File: config.mk
export PLATFORM = ihp-sg13g2
export DESIGN_NAME = servo_bank
export DESIGN_NICKNAME = d
export VERILOG_FILES = /design/src/rtl/servo_bank_pkg.sv /design/src/rtl/servo_ch.sv /design/src/rtl/servo_bank.sv
export SDC_FILE = /design/constraint.sdc
export NUM_CORES = 1
export LEC_CHECK = 0
export ABC_CLOCK_PERIOD_IN_PS = 2910
export BUFFER_PORTS_ARGS = -buffer_cell sg13g2_buf_2
export CAP_MARGIN = 20
export CORE_UTILIZATION = 60
export DETAILED_ROUTE_END_ITERATION = 6
export PLACE_DENSITY = 0.9
export SYNTH_ARGS = -nofsm -noshare
export SYNTH_HDL_FRONTEND = slang
export SYNTH_HIERARCHICAL = 1
export SYNTH_SLANG_ARGS = --single-unit
File: constraint.sdc
create_clock -name clk -period 2.91 [get_ports clk]
set_input_delay 0.4365 -clock clk [delete_from_list [all_inputs] [get_ports clk]]
set_output_delay 0.4365 -clock clk [all_outputs]
set_load 0.05 [all_outputs]
File: src/rtl/servo_bank_pkg.sv
// servo_bank_pkg: shared types and defaults for the servo_bank controller.
// Holds the per-channel state enum, the counter width helper and the default
// timing constants for a 50 MHz system clock.
package servo_bank_pkg;

    typedef enum logic [1:0] {
        CLOSED  = 2'd0,
        OPENING = 2'd1,
        OPEN    = 2'd2,
        CLOSING = 2'd3
    } ch_state_t;

    localparam int DEF_N_CH        = 4;
    localparam int DEF_TICK_DIV    = 5000;
    localparam int DEF_FRAME_TICKS = 200;
    localparam int DEF_PW_MIN      = 10;
    localparam int DEF_PW_MAX      = 20;
    localparam int DEF_STEP_SLOW   = 1;
    localparam int DEF_STEP_FAST   = 2;
    localparam int DEF_IDLE_FRAMES = 50;

    // Width shared by pos and frame_cnt; one spare bit so pos+step cannot wrap
    function automatic int cnt_width(input int frame_ticks);
        return $clog2(frame_ticks) + 1;
    endfunction

endpackage

File: src/rtl/servo_ch.sv
// servo_ch: one servo channel -- slewing pulse position, open/close FSM,
// PWM compare against the shared frame counter.
// Optional: SERVO_BANK_IDLE_PARK_EN parks the output after a run of idle
// frames in CLOSED.
module servo_ch import servo_bank_pkg::*; #(
`ifdef SERVO_BANK_IDLE_PARK_EN
    parameter int IDLE_FRAMES = DEF_IDLE_FRAMES,
`endif
    parameter int CW        = 9,
    parameter int PW_MIN    = DEF_PW_MIN,
    parameter int PW_MAX    = DEF_PW_MAX,
    parameter int STEP_SLOW = DEF_STEP_SLOW,
    parameter int STEP_FAST = DEF_STEP_FAST
) (
    input  logic          clk,
    input  logic          rst_n,
    input  logic          wrap,
    input  logic [CW-1:0] frame_cnt,
    input  logic          en,
    input  logic          vel,
    output logic          pwm,
    output logic          busy,
    output logic          at_open
);

    localparam logic [CW-1:0] PMIN_C = CW'(PW_MIN);
    localparam logic [CW-1:0] PMAX_C = CW'(PW_MAX);

    logic [CW-1:0] pos;
    logic [CW-1:0] pos_next;
    logic [CW-1:0] step;
    logic [CW-1:0] sum;
    ch_state_t     state;
    ch_state_t     state_next;
    logic          parked;

    // Saturating slew of the pulse position toward open or closed
    always_comb begin
        step     = vel ? CW'(STEP_FAST) : CW'(STEP_SLOW);
        sum      = pos + step;
        pos_next = pos;
        if (en) begin
            pos_next = (sum >= PMAX_C) ? PMAX_C : sum;
        end else begin
            pos_next = (pos <= PMIN_C + step) ? PMIN_C : pos - step;
        end
    end

    // Next state decided from the freshly slewed position and the sampled en
    always_comb begin
        state_next = state;
        case (state)
            CLOSED: begin
                if (en) begin
                    state_next = (pos_next == PMAX_C) ? OPEN : OPENING;
                end
            end
            OPENING: begin
                if (pos_next == PMAX_C) begin
                    state_next = OPEN;
                end else if (!en) begin
                    state_next = CLOSING;
                end
            end
            OPEN: begin
                if (!en) begin
                    state_next = CLOSING;
                end
            end
            CLOSING: begin
                if (pos_next == PMIN_C) begin
                    state_next = CLOSED;
                end else if (en) begin
                    state_next = OPENING;
                end
            end
            default: state_next = CLOSED;
        endcase
    end

    // Position and state only move on the frame wrap, so pulses stay whole
    always_ff @(posedge clk or negedge rst_n) begin
        if (!rst_n) begin
            pos   <= PMIN_C;
            state <= CLOSED;
        end else if (wrap) begin
            pos   <= pos_next;
            state <= state_next;
        end
    end

`ifdef SERVO_BANK_IDLE_PARK_EN
    localparam int IW = $clog2(IDLE_FRAMES + 1);

    logic [IW-1:0] idle_cnt;

    // Count consecutive wraps spent in CLOSED, saturating at the park threshold
    always_ff @(posedge clk or negedge rst_n) begin
        if (!rst_n) begin
            idle_cnt <= '0;
        end else if (wrap) begin
            if (state_next != CLOSED) begin
                idle_cnt <= '0;
            end else if (state == CLOSED && idle_cnt < IW'(IDLE_FRAMES)) begin
                idle_cnt <= idle_cnt + 1'b1;
            end
        end
    end

    assign parked = (state == CLOSED) && (idle_cnt >= IW'(IDLE_FRAMES));
`else
    assign parked = 1'b0;
`endif

    // Registered pulse compare and status flags
    always_ff @(posedge clk or negedge rst_n) begin
        if (!rst_n) begin
            pwm     <= 1'b0;
            busy    <= 1'b0;
            at_open <= 1'b0;
        end else begin
            pwm     <= (frame_cnt < pos) && !parked;
            busy    <= (state == OPENING) || (state == CLOSING);
            at_open <= (state == OPEN);
        end
    end

endmodule

File: src/rtl/servo_bank.sv
// servo_bank: N-channel servo PWM controller with internal tick prescaler and
// 20 ms frame counter shared by all channels.
// Optional: SERVO_BANK_IDLE_PARK_EN (idle parking of closed channels).
module servo_bank import servo_bank_pkg::*; #(
    parameter int N_CH        = DEF_N_CH,
    parameter int TICK_DIV    = DEF_TICK_DIV,
    parameter int FRAME_TICKS = DEF_FRAME_TICKS,
    parameter int PW_MIN      = DEF_PW_MIN,
    parameter int PW_MAX      = DEF_PW_MAX,
    parameter int STEP_SLOW   = DEF_STEP_SLOW,
    parameter int STEP_FAST   = DEF_STEP_FAST,
    parameter int IDLE_FRAMES = DEF_IDLE_FRAMES
) (
    input  logic            clk,
    input  logic            rst_n,
    input  logic [N_CH-1:0] en,
    input  logic [N_CH-1:0] vel,
    output logic [N_CH-1:0] pwm,
    output logic [N_CH-1:0] busy,
    output logic [N_CH-1:0] at_open,
    output logic            frame_start
);

    localparam int CW  = cnt_width(FRAME_TICKS);
    localparam int PSW = (TICK_DIV > 1) ? $clog2(TICK_DIV) : 1;

    if (!(PW_MIN > 0 && PW_MIN < PW_MAX && PW_MAX < FRAME_TICKS &&
          STEP_SLOW >= 1 && STEP_FAST >= 1 && TICK_DIV >= 1 &&
          IDLE_FRAMES >= 1)) begin : g_bad_params
        $error("servo_bank: illegal parameter combination");
    end

    logic [PSW-1:0] prescaler;
    logic [CW-1:0]  frame_cnt;
    logic           tick;
    logic           wrap;

    assign tick = (prescaler == PSW'(TICK_DIV - 1));
    assign wrap = tick && (frame_cnt == CW'(FRAME_TICKS - 1));

    // Divide the system clock down to the PWM tick rate
    always_ff @(posedge clk or negedge rst_n) begin
        if (!rst_n) begin
            prescaler <= '0;
        end else begin
            prescaler <= tick ? '0 : prescaler + 1'b1;
        end
    end

    // Frame position in ticks, plus a strobe for the clock where it returns to 0
    always_ff @(posedge clk or negedge rst_n) begin
        if (!rst_n) begin
            frame_cnt   <= '0;
            frame_start <= 1'b0;
        end else begin
            frame_start <= wrap;
            if (wrap) begin
                frame_cnt <= '0;
            end else if (tick) begin
                frame_cnt <= frame_cnt + 1'b1;
            end
        end
    end

    for (genvar i = 0; i < N_CH; i++) begin : g_ch
        servo_ch #(
`ifdef SERVO_BANK_IDLE_PARK_EN
            .IDLE_FRAMES (IDLE_FRAMES),
`endif
            .CW          (CW),
            .PW_MIN      (PW_MIN),
            .PW_MAX      (PW_MAX),
            .STEP_SLOW   (STEP_SLOW),
            .STEP_FAST   (STEP_FAST)
        ) u_ch (
            .clk       (clk),
            .rst_n     (rst_n),
            .wrap      (wrap),
            .frame_cnt (frame_cnt),
            .en        (en[i]),
            .vel       (vel[i]),
            .pwm       (pwm[i]),
            .busy      (busy[i]),
            .at_open   (at_open[i])
        );
    end

endmodule

# After elaboration in Yosys (flattened, before gate mapping)
# Cells that the tools add are included.
# totals
regBits	79
wordCells	140
in_bits	10
out_inout_bits	13
# classes
add_sub_neg	14
order_cmp	12
n_eq_ne	30
reduce_logical	14
muxes	47
# op_table
cell	count
9-bit two-way mux	14
2-bit two-way mux	28
4-bit by 9-bit adder with 9-bit output (first input constant)	4
9-bit adder	4
9-bit by 4-bit == test with 1-bit output (second input constant)	4
9-bit by 5-bit == test with 1-bit output (second input constant)	4
9-bit by 5-bit >= comparator with 1-bit output (second input constant)	4
9-bit less-or-equal comparator	4
9-bit less-than comparator	4
9-bit subtractor	4
2-bit one-hot mux with 4 select lines	4
2-bit == test (second input constant)	8
13-bit by 1-bit adder with 13-bit output (second input constant)	1
13-bit == test (second input constant)	1
13-bit two-way mux	1
3-bit by 2-bit != test with 1-bit output (second input constant)	4
3-bit AND reduction	4
9-bit by 1-bit adder with 9-bit output (second input constant)	1
9-bit by 8-bit == test with 1-bit output (second input constant)	1
2-bit by 1-bit == test with 1-bit output (second input constant)	4
2-bit zero test	4
2-bit != test (second input constant)	4
1-bit logical OR	4
2-bit nonzero test	1
1-bit logical AND	1

# Depth between registers and ports, before layout
# Gate-level depths: netlist of the first run.
# logic_depth
ltp_word	9
depth_mapped	11

# Cells and area by module
# Netlist of the first run, hierarchy kept.
# by_module_without_submodules
module	instances	area_each_um2	seq_area_each_um2	cells_per_inst
servo_ch	4	2099.1	685.8	162
servo_bank	1	1961.2	1126.7	99

# Worst setup path before layout of the first run
# Ideal clock, no wire load.
# synth_timing
path_type	reg2reg
from	reg prescaler[0]
to	reg g_ch[0].u_ch.state[1]
arrival_ps	2218
required_time_ps	2772
setup_slack_ps	554
path_stages_with_launch	12
path_buffers	0
cell_sequence	dfrbpq_1 nand3_1 nor4_2 nand2_1 nor3_1 inv_1 a21oi_1 a22oi_1 nor3_1 nand4_1 mux2_1 a221oi_1
# synth_between
elab_chain_len	3
# synth_lines
item	line_no	text
from (decl)	servo_bank.sv:33	logic [PSW-1:0] prescaler;
from (signal assigned)	servo_bank.sv:46	prescaler <= tick ? '0 : prescaler + 1'b1;
13-bit == test	servo_bank.sv:38	assign tick = (prescaler == PSW'(TICK_DIV - 1));
1-bit logical AND	servo_bank.sv:39	assign wrap = tick && (frame_cnt == CW'(FRAME_TICKS - 1));
named net wrap	servo_bank.sv:36	logic wrap;
3-bit AND reduction (no line)	n/a	
to (signal assigned)	servo_ch.sv:88	state <= state_next;
to (decl)	servo_ch.sv:33	ch_state_t state;
# The timed path passes the listed nets, and every way through them passes these cells.
# A chain may end at the register's enable or synchronous reset.

# Worst setup path in the final report of the first run
# layout_timing
from	reg prescaler[0]
to	reg g_ch[3].u_ch.state[1]
# layout_between
elab_chain_len	3
# layout_lines
item	line_no
13-bit == test	servo_bank.sv:38
1-bit logical AND	servo_bank.sv:39
named net wrap	servo_bank.sv:36
3-bit AND reduction (no line)	n/a
to (signal assigned)	servo_ch.sv:88
to (decl)	servo_ch.sv:33
# The timed path passes the listed nets, and every way through them passes these cells.

==> results of run 1 <==
[through the flow]
step / power [mW] / cell area, um2 / hold slack, ns / utilization
2_1_floorplan: 1.533 / 10360 / 0.2221 / -
3_3_place_gp: 1.571 / 10540 / 0.2360 / 0.6257
3_5_place_dp: 1.578 / 10540 / 0.2419 / 0.6257
4_1_cts: 2.277 / 10940 / 0.2539 / 0.6493
5_1_grt: 2.331 / 10940 / 0.2635 / 0.6493
6_report: 2.261 / 10940 / 0.2486 / 0.6493
[metal layers]
| layer | vias up | GRT usage | routed length [um] |
|---|---|---|---|
| Metal1 | 2874 | - | - |
| Metal3 | 354 | 0.1284 | 7616 |
| Metal4 | 4 | 0.003765 | 1743 |
| Metal2 | 2636 | 0.2678 | 10050 |
| Metal5 | - | 0 | 2 |
[synth_stat cells (4+ instances only)]
library cell,count
nor2_1,51
and2_1,16
inv_1,52
buf_1,4
or4_1,11
dfrbpq_1,79
nand3_1,48
buf_2,4
a21o_1,12
nor4_1,7
nor2_2,8
a21oi_2,4
mux2_1,6
or2_2,4
a21oi_1,40
nand4_1,29
xnor2_1,24
and3_1,5
nor3_1,33
a22oi_1,24
nor2b_1,17
a221oi_1,24
buf_8,12
nand3b_1,12
o21ai_1,88
nand2b_1,26
nand2_1,95
xor2_1,5
nand2b_2,4
[worst min-delay path by stage]
stage | from | endpoint | slack [ns] | cells after the start
after floorplan | g_ch[0].u_ch/state[0] | g_ch[0].u_ch/busy | 0.22 | 0
after global placement | g_ch[3].u_ch/state[0] | g_ch[3].u_ch/busy | 0.24 | 0
after detailed placement | g_ch[3].u_ch/state[0] | g_ch[3].u_ch/busy | 0.24 | 0
after CTS | g_ch[0].u_ch/state[0] | g_ch[0].u_ch/busy | 0.25 | 0
after global routing | g_ch[3].u_ch/state[0] | g_ch[3].u_ch/busy | 0.26 | 0
final | g_ch[1].u_ch/state[0] | g_ch[1].u_ch/busy | 0.25 | 0
[power by group through the flow]
stage	combinational [mW]	sequential (mW)	clock, mW
4_1_cts	0.113	1.45	0.713
3_5_place_dp	0.113	1.47	0
6_report	0.114	1.45	0.695
2_1_floorplan	0.0562	1.48	0
3_3_place_gp	0.108	1.46	0
5_1_grt	0.124	1.45	0.755
[cell families (layout without fill, tap and decap cells)]
| group | Yosys count | count (layout) |
|---|---|---|
| simple gates | 369 | 369 |
| compound gates | 192 | 192 |
| flops | 79 | 79 |
| buf+inv | 72 | 137 |
| xor+xnor | 29 | 29 |
| mux | 6 | 6 |
[flip-flops by register name (all words and copies together), names as in the netlist]
register	cells
frame_start	1
frame_cnt	9
prescaler	13
g_ch.u_ch/pos	36
g_ch.u_ch/busy	4
g_ch.u_ch/state	8
g_ch.u_ch/at_open	4
g_ch.u_ch/pwm	4
[cells in the final DEF (no fill, tap or decap), drive strengths merged, types with 30 or more instances in the layout]
cell	netlist	layout
inv	52	53
a21oi	44	44
nand2	95	95
nand2b	30	30
buf	20	84
nor3	34	34
nand3	48	48
o21ai	88	88
nor2	59	59
dfrbpq	79	79
[cell type report]
type                            instances  share of cell area
Inverter                               52             0.02588
Timing Repair Buffer                   67             0.04828
Clock inverter                          1           0.0004978
Sequential cell                        79              0.3539
Clock buffer                           17             0.03584
Multi-Input combinational cell        596              0.5356
==> flow_summary.toml, run 1 <==
[floorplan]
core_area_um2 = 16840
die_area_um2 = 27690
die_x_um = 166.4
ios = 23
rows = 34
nWellTaps = 0
initial_core_util = 0.6151
die_h_um = 166.4

[power_and_ir_drop]
netSwitchingFraction = 0.1635
pwr-share-clk = 0.307
power_density_nw_per_um2 = 206.7
ir_worst_vdd_mv = 3.247
p_leak_nw = 426.1
p_comb_frac = 0.051
pwr-share-seq = 0.642
power.switching_mw = 0.3696
intPower_mw = 1.891

[sta]
fin_crit_ns = 2.584
fin_crit_sh = 0.8878
fin_skew_ns = 0.01026
drv_fanout = 1
hold_violations = 0
rsz0062_at_grt = "false"
slew_viol_final = 0
fmax_ghz = 0.3871
worstMarginPinSlew_ns = 0.3577
setup_ws_ns = 0.3265
finalSetupViolCount = 0
slew_headroom = 0.8573
timing.setup.tns_ns = 0

[synth]
ys_warn_count = 7
synth_top_area_share = 0.3737
yosysTopAreaCell = "dfrbpq_1"
synth_compound_area_frac = 0.1912
synth.distinct_cells = 31
synth_xor_xnor_area_share = 0.04064
ys.flop_type = "dfrbpq_1"
yosys-top-cells-area = "dfrbpq_1 (37%), o21ai_1 (7.7%), nand2_1 (6.7%)"
synthCells = 747
synthMuxAreaShare = 0.01051
ys_ff_latch = 79
yosysSeqAreaShare = 0.3737
synth-simple-area-share = 0.3230
syn-num-nets = 757
synth_comb_area_leader = "simple AND/OR/NAND/NOR gates"
netlist_area_um2 = 10360
syn_avg_cell_area_um2 = 13.87

[detailed_routing]
remaining_drc_errors = 0
vias_per_cell = 7.227
ant_nets = 0
wl_per_cell_um = 23.90
dr.first_iter.drc_count = 672
num_vias = 5868
wl_mm = 19.41
drt_pre_antenna_iters = 5

[clock_network]
cts_buffers = 17
cts_tree = "built"
cts_setup_buffers = 0
cts-root-buf = "buf_4"
cts_sinks = 79
postCtsHoldBufs = 0
clkTransAtPathRegs_ns = 0.03
clockBufferDepth = 2
clock_latency_ns = 0.34
htreeDepth = 4
cts_resized = 0

[global_route]
grt_max_degree = 17
grt_overflow = 0
grt_pass1_wl_mm = 31.89
antenna_found_initial = 0
track_usage = 0.09560
grt_pass1_vias = 5295

[critical_path]
crit_end = "g_ch[3].u_ch/state[1]"
crit_fanout = 8
timing.rr.end = "g_ch[3].u_ch/state[1]"
crit_required_ns = 3.11
start_kind = "flip-flop"
regToRegSetupSlack_ns = 0.33
crit_path_frequent_cell = "nor3_1"
max_stage_delay_ns = 0.30
path_cells = "nand3_1, nor4_2, nand2_1, nor3_1, buf_2, buf_1, inv_1, a21oi_1, a22oi_1, nor3_1, nand4_1, mux2_1, a221oi_1"
crit-reg2reg-launch = "prescaler[0]"
r2r_cells = 13
cp_slowest_cell = "nor4_2"
startpoint = "prescaler[0]"
crit_arrival_ns = 2.78
critical_path_class = "reg2reg"
cp-end-kind = "flip-flop"
crit_family = "simple AND/OR/NAND/NOR gates"
cp_num_cells = 13
path_buf_inv = 3

[finish]
multi_input_area_um2 = 5857
n_antenna_cell = 0
fillers = 837
final_cell_count_no_fill = 812
layout-drive-gt1-share = 0.07759
area_delta_synth_final_pct = 5.570
seqCellArea_um2 = 3870
fin_nets = 823

[placed_design]
dp_hpwl_mm = 14.69
gp_congestion = 0.5055
io_buffers = 22
dpl_worst_slack_ns = 0.3993
post-place-cells = 794

[flow_run]
cap_violations = 0

[run_status]
status = "finished with violations"
violations = "fanout limit"

[min_path]
hold_class = "reg2reg"
Note: power is estimated with default switching activity, not from simulation.
==> inputs of run 2 (changes only) <==
ABC_AREA = 1   (was unset)
CORE_UTILIZATION = 41   (was 60)
PLACE_DENSITY = 0.68   (was 0.9)
REMOVE_ABC_BUFFERS = 1   (was unset)
==> run 2 against run 1 <==
  * The flow still finishes with violations (fanout limit)
  * Register-to-register slack improved by 0.70 ns
  * Sequential share of layout area fell by 1.2 points
  * Cell area grew 3.7%
  * First-iteration DRC count down 56%
  * Sequential power fell by 5%
  * Clock-buffer cell count stayed put
  * Clock skew is 0.00086 ns higher
  * Synthesized cell count grew 8.0%
  * Critical endpoint is now g_ch[0].u_ch/state[1]
  * Largest power group unchanged
  * Highest routed layer is now Metal4
==> flow_summary.toml, run 2 <==
[run_status]
status = "finished with violations"
violations = "fanout limit"

[synth]
synthCells = 807
yosysTopAreaCell = "dfrbpq_1"
synth_compound_area_frac = 0.1290
yosysSeqAreaShare = 0.3758
ys.flop_type = "dfrbpq_1"
ys_ff_latch = 79
synth_comb_area_leader = "simple AND/OR/NAND/NOR gates"
synth-simple-area-share = 0.3777
syn_avg_cell_area_um2 = 12.76
synth_xor_xnor_area_share = 0.03805
yosys-top-cells-area = "dfrbpq_1 (38%), nand2_1 (13%), nor2_1 (5.8%)"
netlist_area_um2 = 10300
synthMuxAreaShare = 0
synthTopCellsByCount = "nand2_1 (189), nor2_1 (83), dfrbpq_1 (79)"
synthMostInstantiatedCell = "nand2_1"
synth_top_area_share = 0.3758
ys_warn_count = 7
synth.distinct_cells = 30

[clock_network]
clock_latency_ns = 0.30
cts_tree = "built"
clockBufferDepth = 2
cts_sinks = 79
cts_setup_buffers = 0
clkTransAtPathRegs_ns = 0.03
cts_buffers = 17
postCtsHoldBufs = 0
cts-root-buf = "buf_8"
htreeDepth = 4
cts_resized = 0

[power_and_ir_drop]
power.switching_mw = 0.4025
p_leak_nw = 876.1
netSwitchingFraction = 0.1530
pwr-share-seq = 0.526
p_comb_frac = 0.027
intPower_mw = 2.227
ir_worst_vdd_mv = 4.634
pwr-share-clk = 0.447
power_density_nw_per_um2 = 232.1

[finish]
mostFrequentLayoutCell = "nand2_1"
n_antenna_cell = 0
biggestRegsByFlops = "g_ch.u_ch/pos: 36 flops, prescaler: 13 flops, frame_cnt: 9 flops"
area_delta_synth_final_pct = 10.04
fin_nets = 882
layout-drive-gt1-share = 0.1860
largest-register = "g_ch.u_ch/pos"
largest_reg_flops = 36
final_cell_mix = "nand2_1 (189), nor2_1 (83), dfrbpq_1 (79)"

[sta]
fin_skew_ns = 0.01113
setup_ws_ns = 1.024
fmax_ghz = 0.5303
worstMarginPinSlew_ns = 0.3766
slew_viol_final = 0
slew_headroom = 0.8498
rsz0062_at_grt = "false"
fin_crit_sh = 0.6480
hold_violations = 0
finalSetupViolCount = 0
fin_crit_ns = 1.886
timing.setup.tns_ns = 0
drv_fanout = 1

[placed_design]
dp_hpwl_mm = 13.47
dpl_worst_slack_ns = 1.039
io_buffers = 22
gp_congestion = 0.4520

[detailed_routing]
num_vias = 5124
ant_nets = 0
remaining_drc_errors = 0
drt_pre_antenna_iters = 4
wl_per_cell_um = 19.60
wl_mm = 17.07
dr.first_iter.drc_count = 299
vias_per_cell = 5.883

[global_route]
grt_max_degree = 17
grt_pass1_vias = 5075
track_usage = 0.06380
antenna_found_initial = 0
grt_overflow = 0
grt_pass1_wl_mm = 28.43

[floorplan]
die_x_um = 193.5
core_area_um2 = 24470
ios = 23
die_area_um2 = 37440
rows = 41
nWellTaps = 0
die_h_um = 193.5
initial_core_util = 0.4209

[critical_path]
critical_path_class = "reg2reg"
regToRegSetupSlack_ns = 1.02
cp-end-kind = "flip-flop"
crit_required_ns = 3.09
crit_arrival_ns = 2.06
crit_fanout = 8
timing.rr.end = "g_ch[0].u_ch/state[1]"
r2r_cells = 14
crit-reg2reg-launch = "prescaler[0]"
start_kind = "flip-flop"

[min_path]
min_path_cells = 0
hold_class = "reg2reg"
holdPathEnd = "g_ch[3].u_ch/busy"
hold_start = "g_ch[3].u_ch/state[0]"

[flow_run]
cap_violations = 0
-- run 2: power groups by stage --
stage	Combinational (mW)	Sequential [mW]	Clock, mW
after global routing	0.0809	1.38	1.24
after CTS	0.0722	1.38	1.20
after detailed placement	0.0719	1.40	0
after global placement	0.0717	1.40	0
final	0.0716	1.38	1.18
after floorplan	0.0354	1.40	0
-- run 2: cells by family after synthesis --
kind of cell | after synthesis
and+or+nand+nor | 457
AOI/OAI and AO/OA | 133
buffers and inverters | 111
xor gates and xnor gates | 27
DFF | 79
-- run 2: metal layers --
layer   track usage  vias to the layer above  wire length [um]
Metal2       0.1583                     2244              9478
Metal5            0                        -                 0
Metal1            -                     2798                 -
Metal3       0.1025                       82              7294
Metal4            0                        0               300
-- run 2: worst max-delay path, cell delays in order (launching register included) --
cell	delay, ns
dfrbpq_1	0.21
nand2_2	0.08
nor2_1	0.12
inv_1	0.07
nor2_1	0.08
nand2_2	0.13
nor2b_2	0.10
nand2_2	0.08
nor3_2	0.20
buf_1	0.20
buf_1	0.13
buf_1	0.18
nand2_2	0.08
nand2_1	0.04
nand2_1	0.05
-- run 2: metrics by stage --
step / utilization / std cells / hold slack (ns) / area (um2) / power, mW
global placement: 0.4323 / 853 / 0.2401 / 10580 / 1.467
floorplan: - / 795 / 0.2225 / 10120 / 1.431
CTS: 0.4631 / 871 / 0.2495 / 11330 / 2.652
finish: 0.4631 / 871 / 0.2461 / 11330 / 2.631
detailed placement: 0.4323 / 853 / 0.2400 / 10580 / 1.467
global route: 0.4631 / 871 / 0.2593 / 11330 / 2.703
-- run 2: final cells by class --
type	count	area (um2)
inverters	99	636.9
clock buffers	17	749.3
flip-flops and latches	79	3870
repair buffers	58	460.9
multi-input cells	617	5612
fillers	1524	13140
clock inverters	1	5.443
-- run 2: worst max-delay path by stage --
stage	start	end	slack (ns)
floorplan	prescaler[0]	frame_start	0.49
global placement	vel[0]	g_ch[0].u_ch/state[1]	1.05
detailed placement	prescaler[0]	g_ch[0].u_ch/state[1]	1.04
CTS	prescaler[0]	g_ch[0].u_ch/state[1]	1.02
global route	prescaler[0]	g_ch[0].u_ch/state[1]	0.73
finish	prescaler[0]	g_ch[0].u_ch/state[1]	1.02
==> inputs of run 3 (changes only) <==
ABC_CLOCK_PERIOD_IN_PS = 1950   (was 2910)
clock period = 1.95 ns   (was 2.91 ns; I/O delays follow)
==> run 3 against run 2 <==
  * Hold slack got worse by 0.031 ns
  * Clock-buffer cell count unchanged
  * Critical endpoint is now g_ch[1].u_ch/state[0]
  * Cell count increased by 0.57%
  * Total power increased by 49%
  * Combinational power increased by 51%
  * Non-clock buffer count increased by 5
  * Clock skew decreased by 0.0026 ns
  * Register-to-register slack got worse by 0.74 ns
  * The run still ends with fanout limit unresolved
  * Highest routed layer is now Metal5
==> flow_summary.toml, run 3 (same netlist as run 2, synthesis figures left out) <==
[power_and_ir_drop]
power_density_nw_per_um2 = 345.2
ir_worst_vdd_mv = 8.870
finalPower_mw = 3.927
p_leak_nw = 870.9

[global_route]
antenna_found_initial = 0
track_usage = 0.06477
grt_overflow = 0
grt_pass1_vias = 5097
grt_max_degree = 17
grt_pass1_wl_mm = 28.90

[detailed_routing]
wl_per_cell_um = 19.98
num_vias = 5138
ant_nets = 0
remaining_drc_errors = 0
wl_mm = 17.50
drt_pre_antenna_iters = 4
dr.first_iter.drc_count = 267
vias_per_cell = 5.865

[finish]
layout-drive-gt1-share = 0.1872
fin_nets = 887
area_delta_synth_final_pct = 10.43
biggestRegsByFlops = "g_ch.u_ch/pos: 36 flops, prescaler: 13 flops, frame_cnt: 9 flops"
largest_reg_flops = 36
n_antenna_cell = 0
largest-register = "g_ch.u_ch/pos"
mostFrequentLayoutCell = "nand2_1"
final_cell_mix = "nand2_1 (189), nor2_1 (83), dfrbpq_1 (79)"

[clock_network]
cts_resized = 0
cts_tree = "built"
clock_latency_ns = 0.30
clkTransAtPathRegs_ns = 0.03
htreeDepth = 4
clockBufferDepth = 2
cts-root-buf = "buf_8"
postCtsHoldBufs = 0
cts_buffers = 17
cts_setup_buffers = 0
cts_sinks = 79

[critical_path]
max_stage_delay_ns = 0.26
cp_slowest_cell = "dfrbpq_1"
crit_arrival_ns = 1.85
cp-end-kind = "flip-flop"
crit_required_ns = 2.13
crit_fanout = 5
path_cells = "inv_8, nor2b_2, nand3_1, nor2b_2, nor2b_1, nor2_2, nand3_1, a21oi_2, nand2_2, nor2_2, nand2_2, nand2_2, nand2_2, nand2_2, nand2_2, nand2_1, nand2_1"
critical_path_class = "reg2reg"
start_kind = "flip-flop"
crit_path_frequent_cell = "nand2_2"

[sta]
fmax_ghz = 0.5987
slew_headroom = 0.8466
worstMarginPinSlew_ns = 0.3847
fin_skew_ns = 0.008495
rsz0062_at_grt = "false"
drv_fanout = 1
setup_ws_ns = 0.2797
slew_viol_final = 0
fin_crit_sh = 0.8566
hold_slack_ns = 0.2152
fin_crit_ns = 1.670
finalSetupViolCount = 0
hold_violations = 0

[floorplan]
ios = 23
rows = 41
nWellTaps = 0
core_area_um2 = 24470
die_h_um = 193.5
die_x_um = 193.5
initial_core_util = 0.4209
die_area_um2 = 37440

[placed_design]
dp_hpwl_mm = 13.64
dpl_worst_slack_ns = 0.2273
io_buffers = 22
gp_congestion = 0.4607

[min_path]
hold_class = "in2async"

[run_status]
status = "finished with violations"
violations = "fanout limit"

[flow_run]
cap_violations = 0
==> run 3: metal layers <==
layer	vias up	part of all wire	wire length, um	global-route usage
Metal5	-	0.0013	22	0
Metal4	2	0.026	457	0.0001189
Metal3	84	0.43	7588	0.1029
Metal2	2243	0.54	9434	0.1620
Metal1	2809	-	-	-
==> run 3: cell type report <==
type                    instances  area, um2
clock buffers                  17      749.3
clock inverters                 1      5.443
fillers                      1529      13100
inverters                      99      636.9
multi-input cells             617       5612
flip-flops and latches         79       3870
repair buffers                 63      500.8
==> run 3: where the power goes <==
group          total (mW)  switching, mW  internal [mW]
Clock                1.75          0.525           1.23
Combinational       0.108         0.0760         0.0321
Sequential           2.07              0           2.07
Total                3.93          0.601           3.32
==> run 3: worst paths after layout <==
path                                       start                     to  slack (ns)  cells past startpoint
setup / recovery             g_ch[1].u_ch/pos[1]  g_ch[1].u_ch/state[0]        0.28                     17
hold / removal                             rst_n          prescaler[12]        0.22                      1
setup reg to reg             g_ch[1].u_ch/pos[1]  g_ch[1].u_ch/state[0]        0.28                     17
hold reg to reg            g_ch[1].u_ch/state[0]      g_ch[1].u_ch/busy        0.25                      0
max in group asynchronous                  rst_n    g_ch[1].u_ch/pos[0]        1.19                      3
min in group clk                           en[3]    g_ch[3].u_ch/pos[8]        0.24                      4
==> run 3: worst max-delay path, delay by kind of cell, from the launching register on <==
family	cells	cell delay, ns
and+or+nand+nor	15	1.13
DFF	1	0.26
AOI/OAI and AO/OA	1	0.12
buffers and inverters	1	0.05
==> run 3: metrics by stage <==
step                      TNS [ns]  std cells  instance area, um2  utilization
after global routing             0        876               11370       0.4647
after CTS                        0        876               11370       0.4647
after floorplan             -19.94        795               10120            -
final                            0        876               11370       0.4647
after global placement           0        858               10620       0.4339
after detailed placement         0        858               10620       0.4339
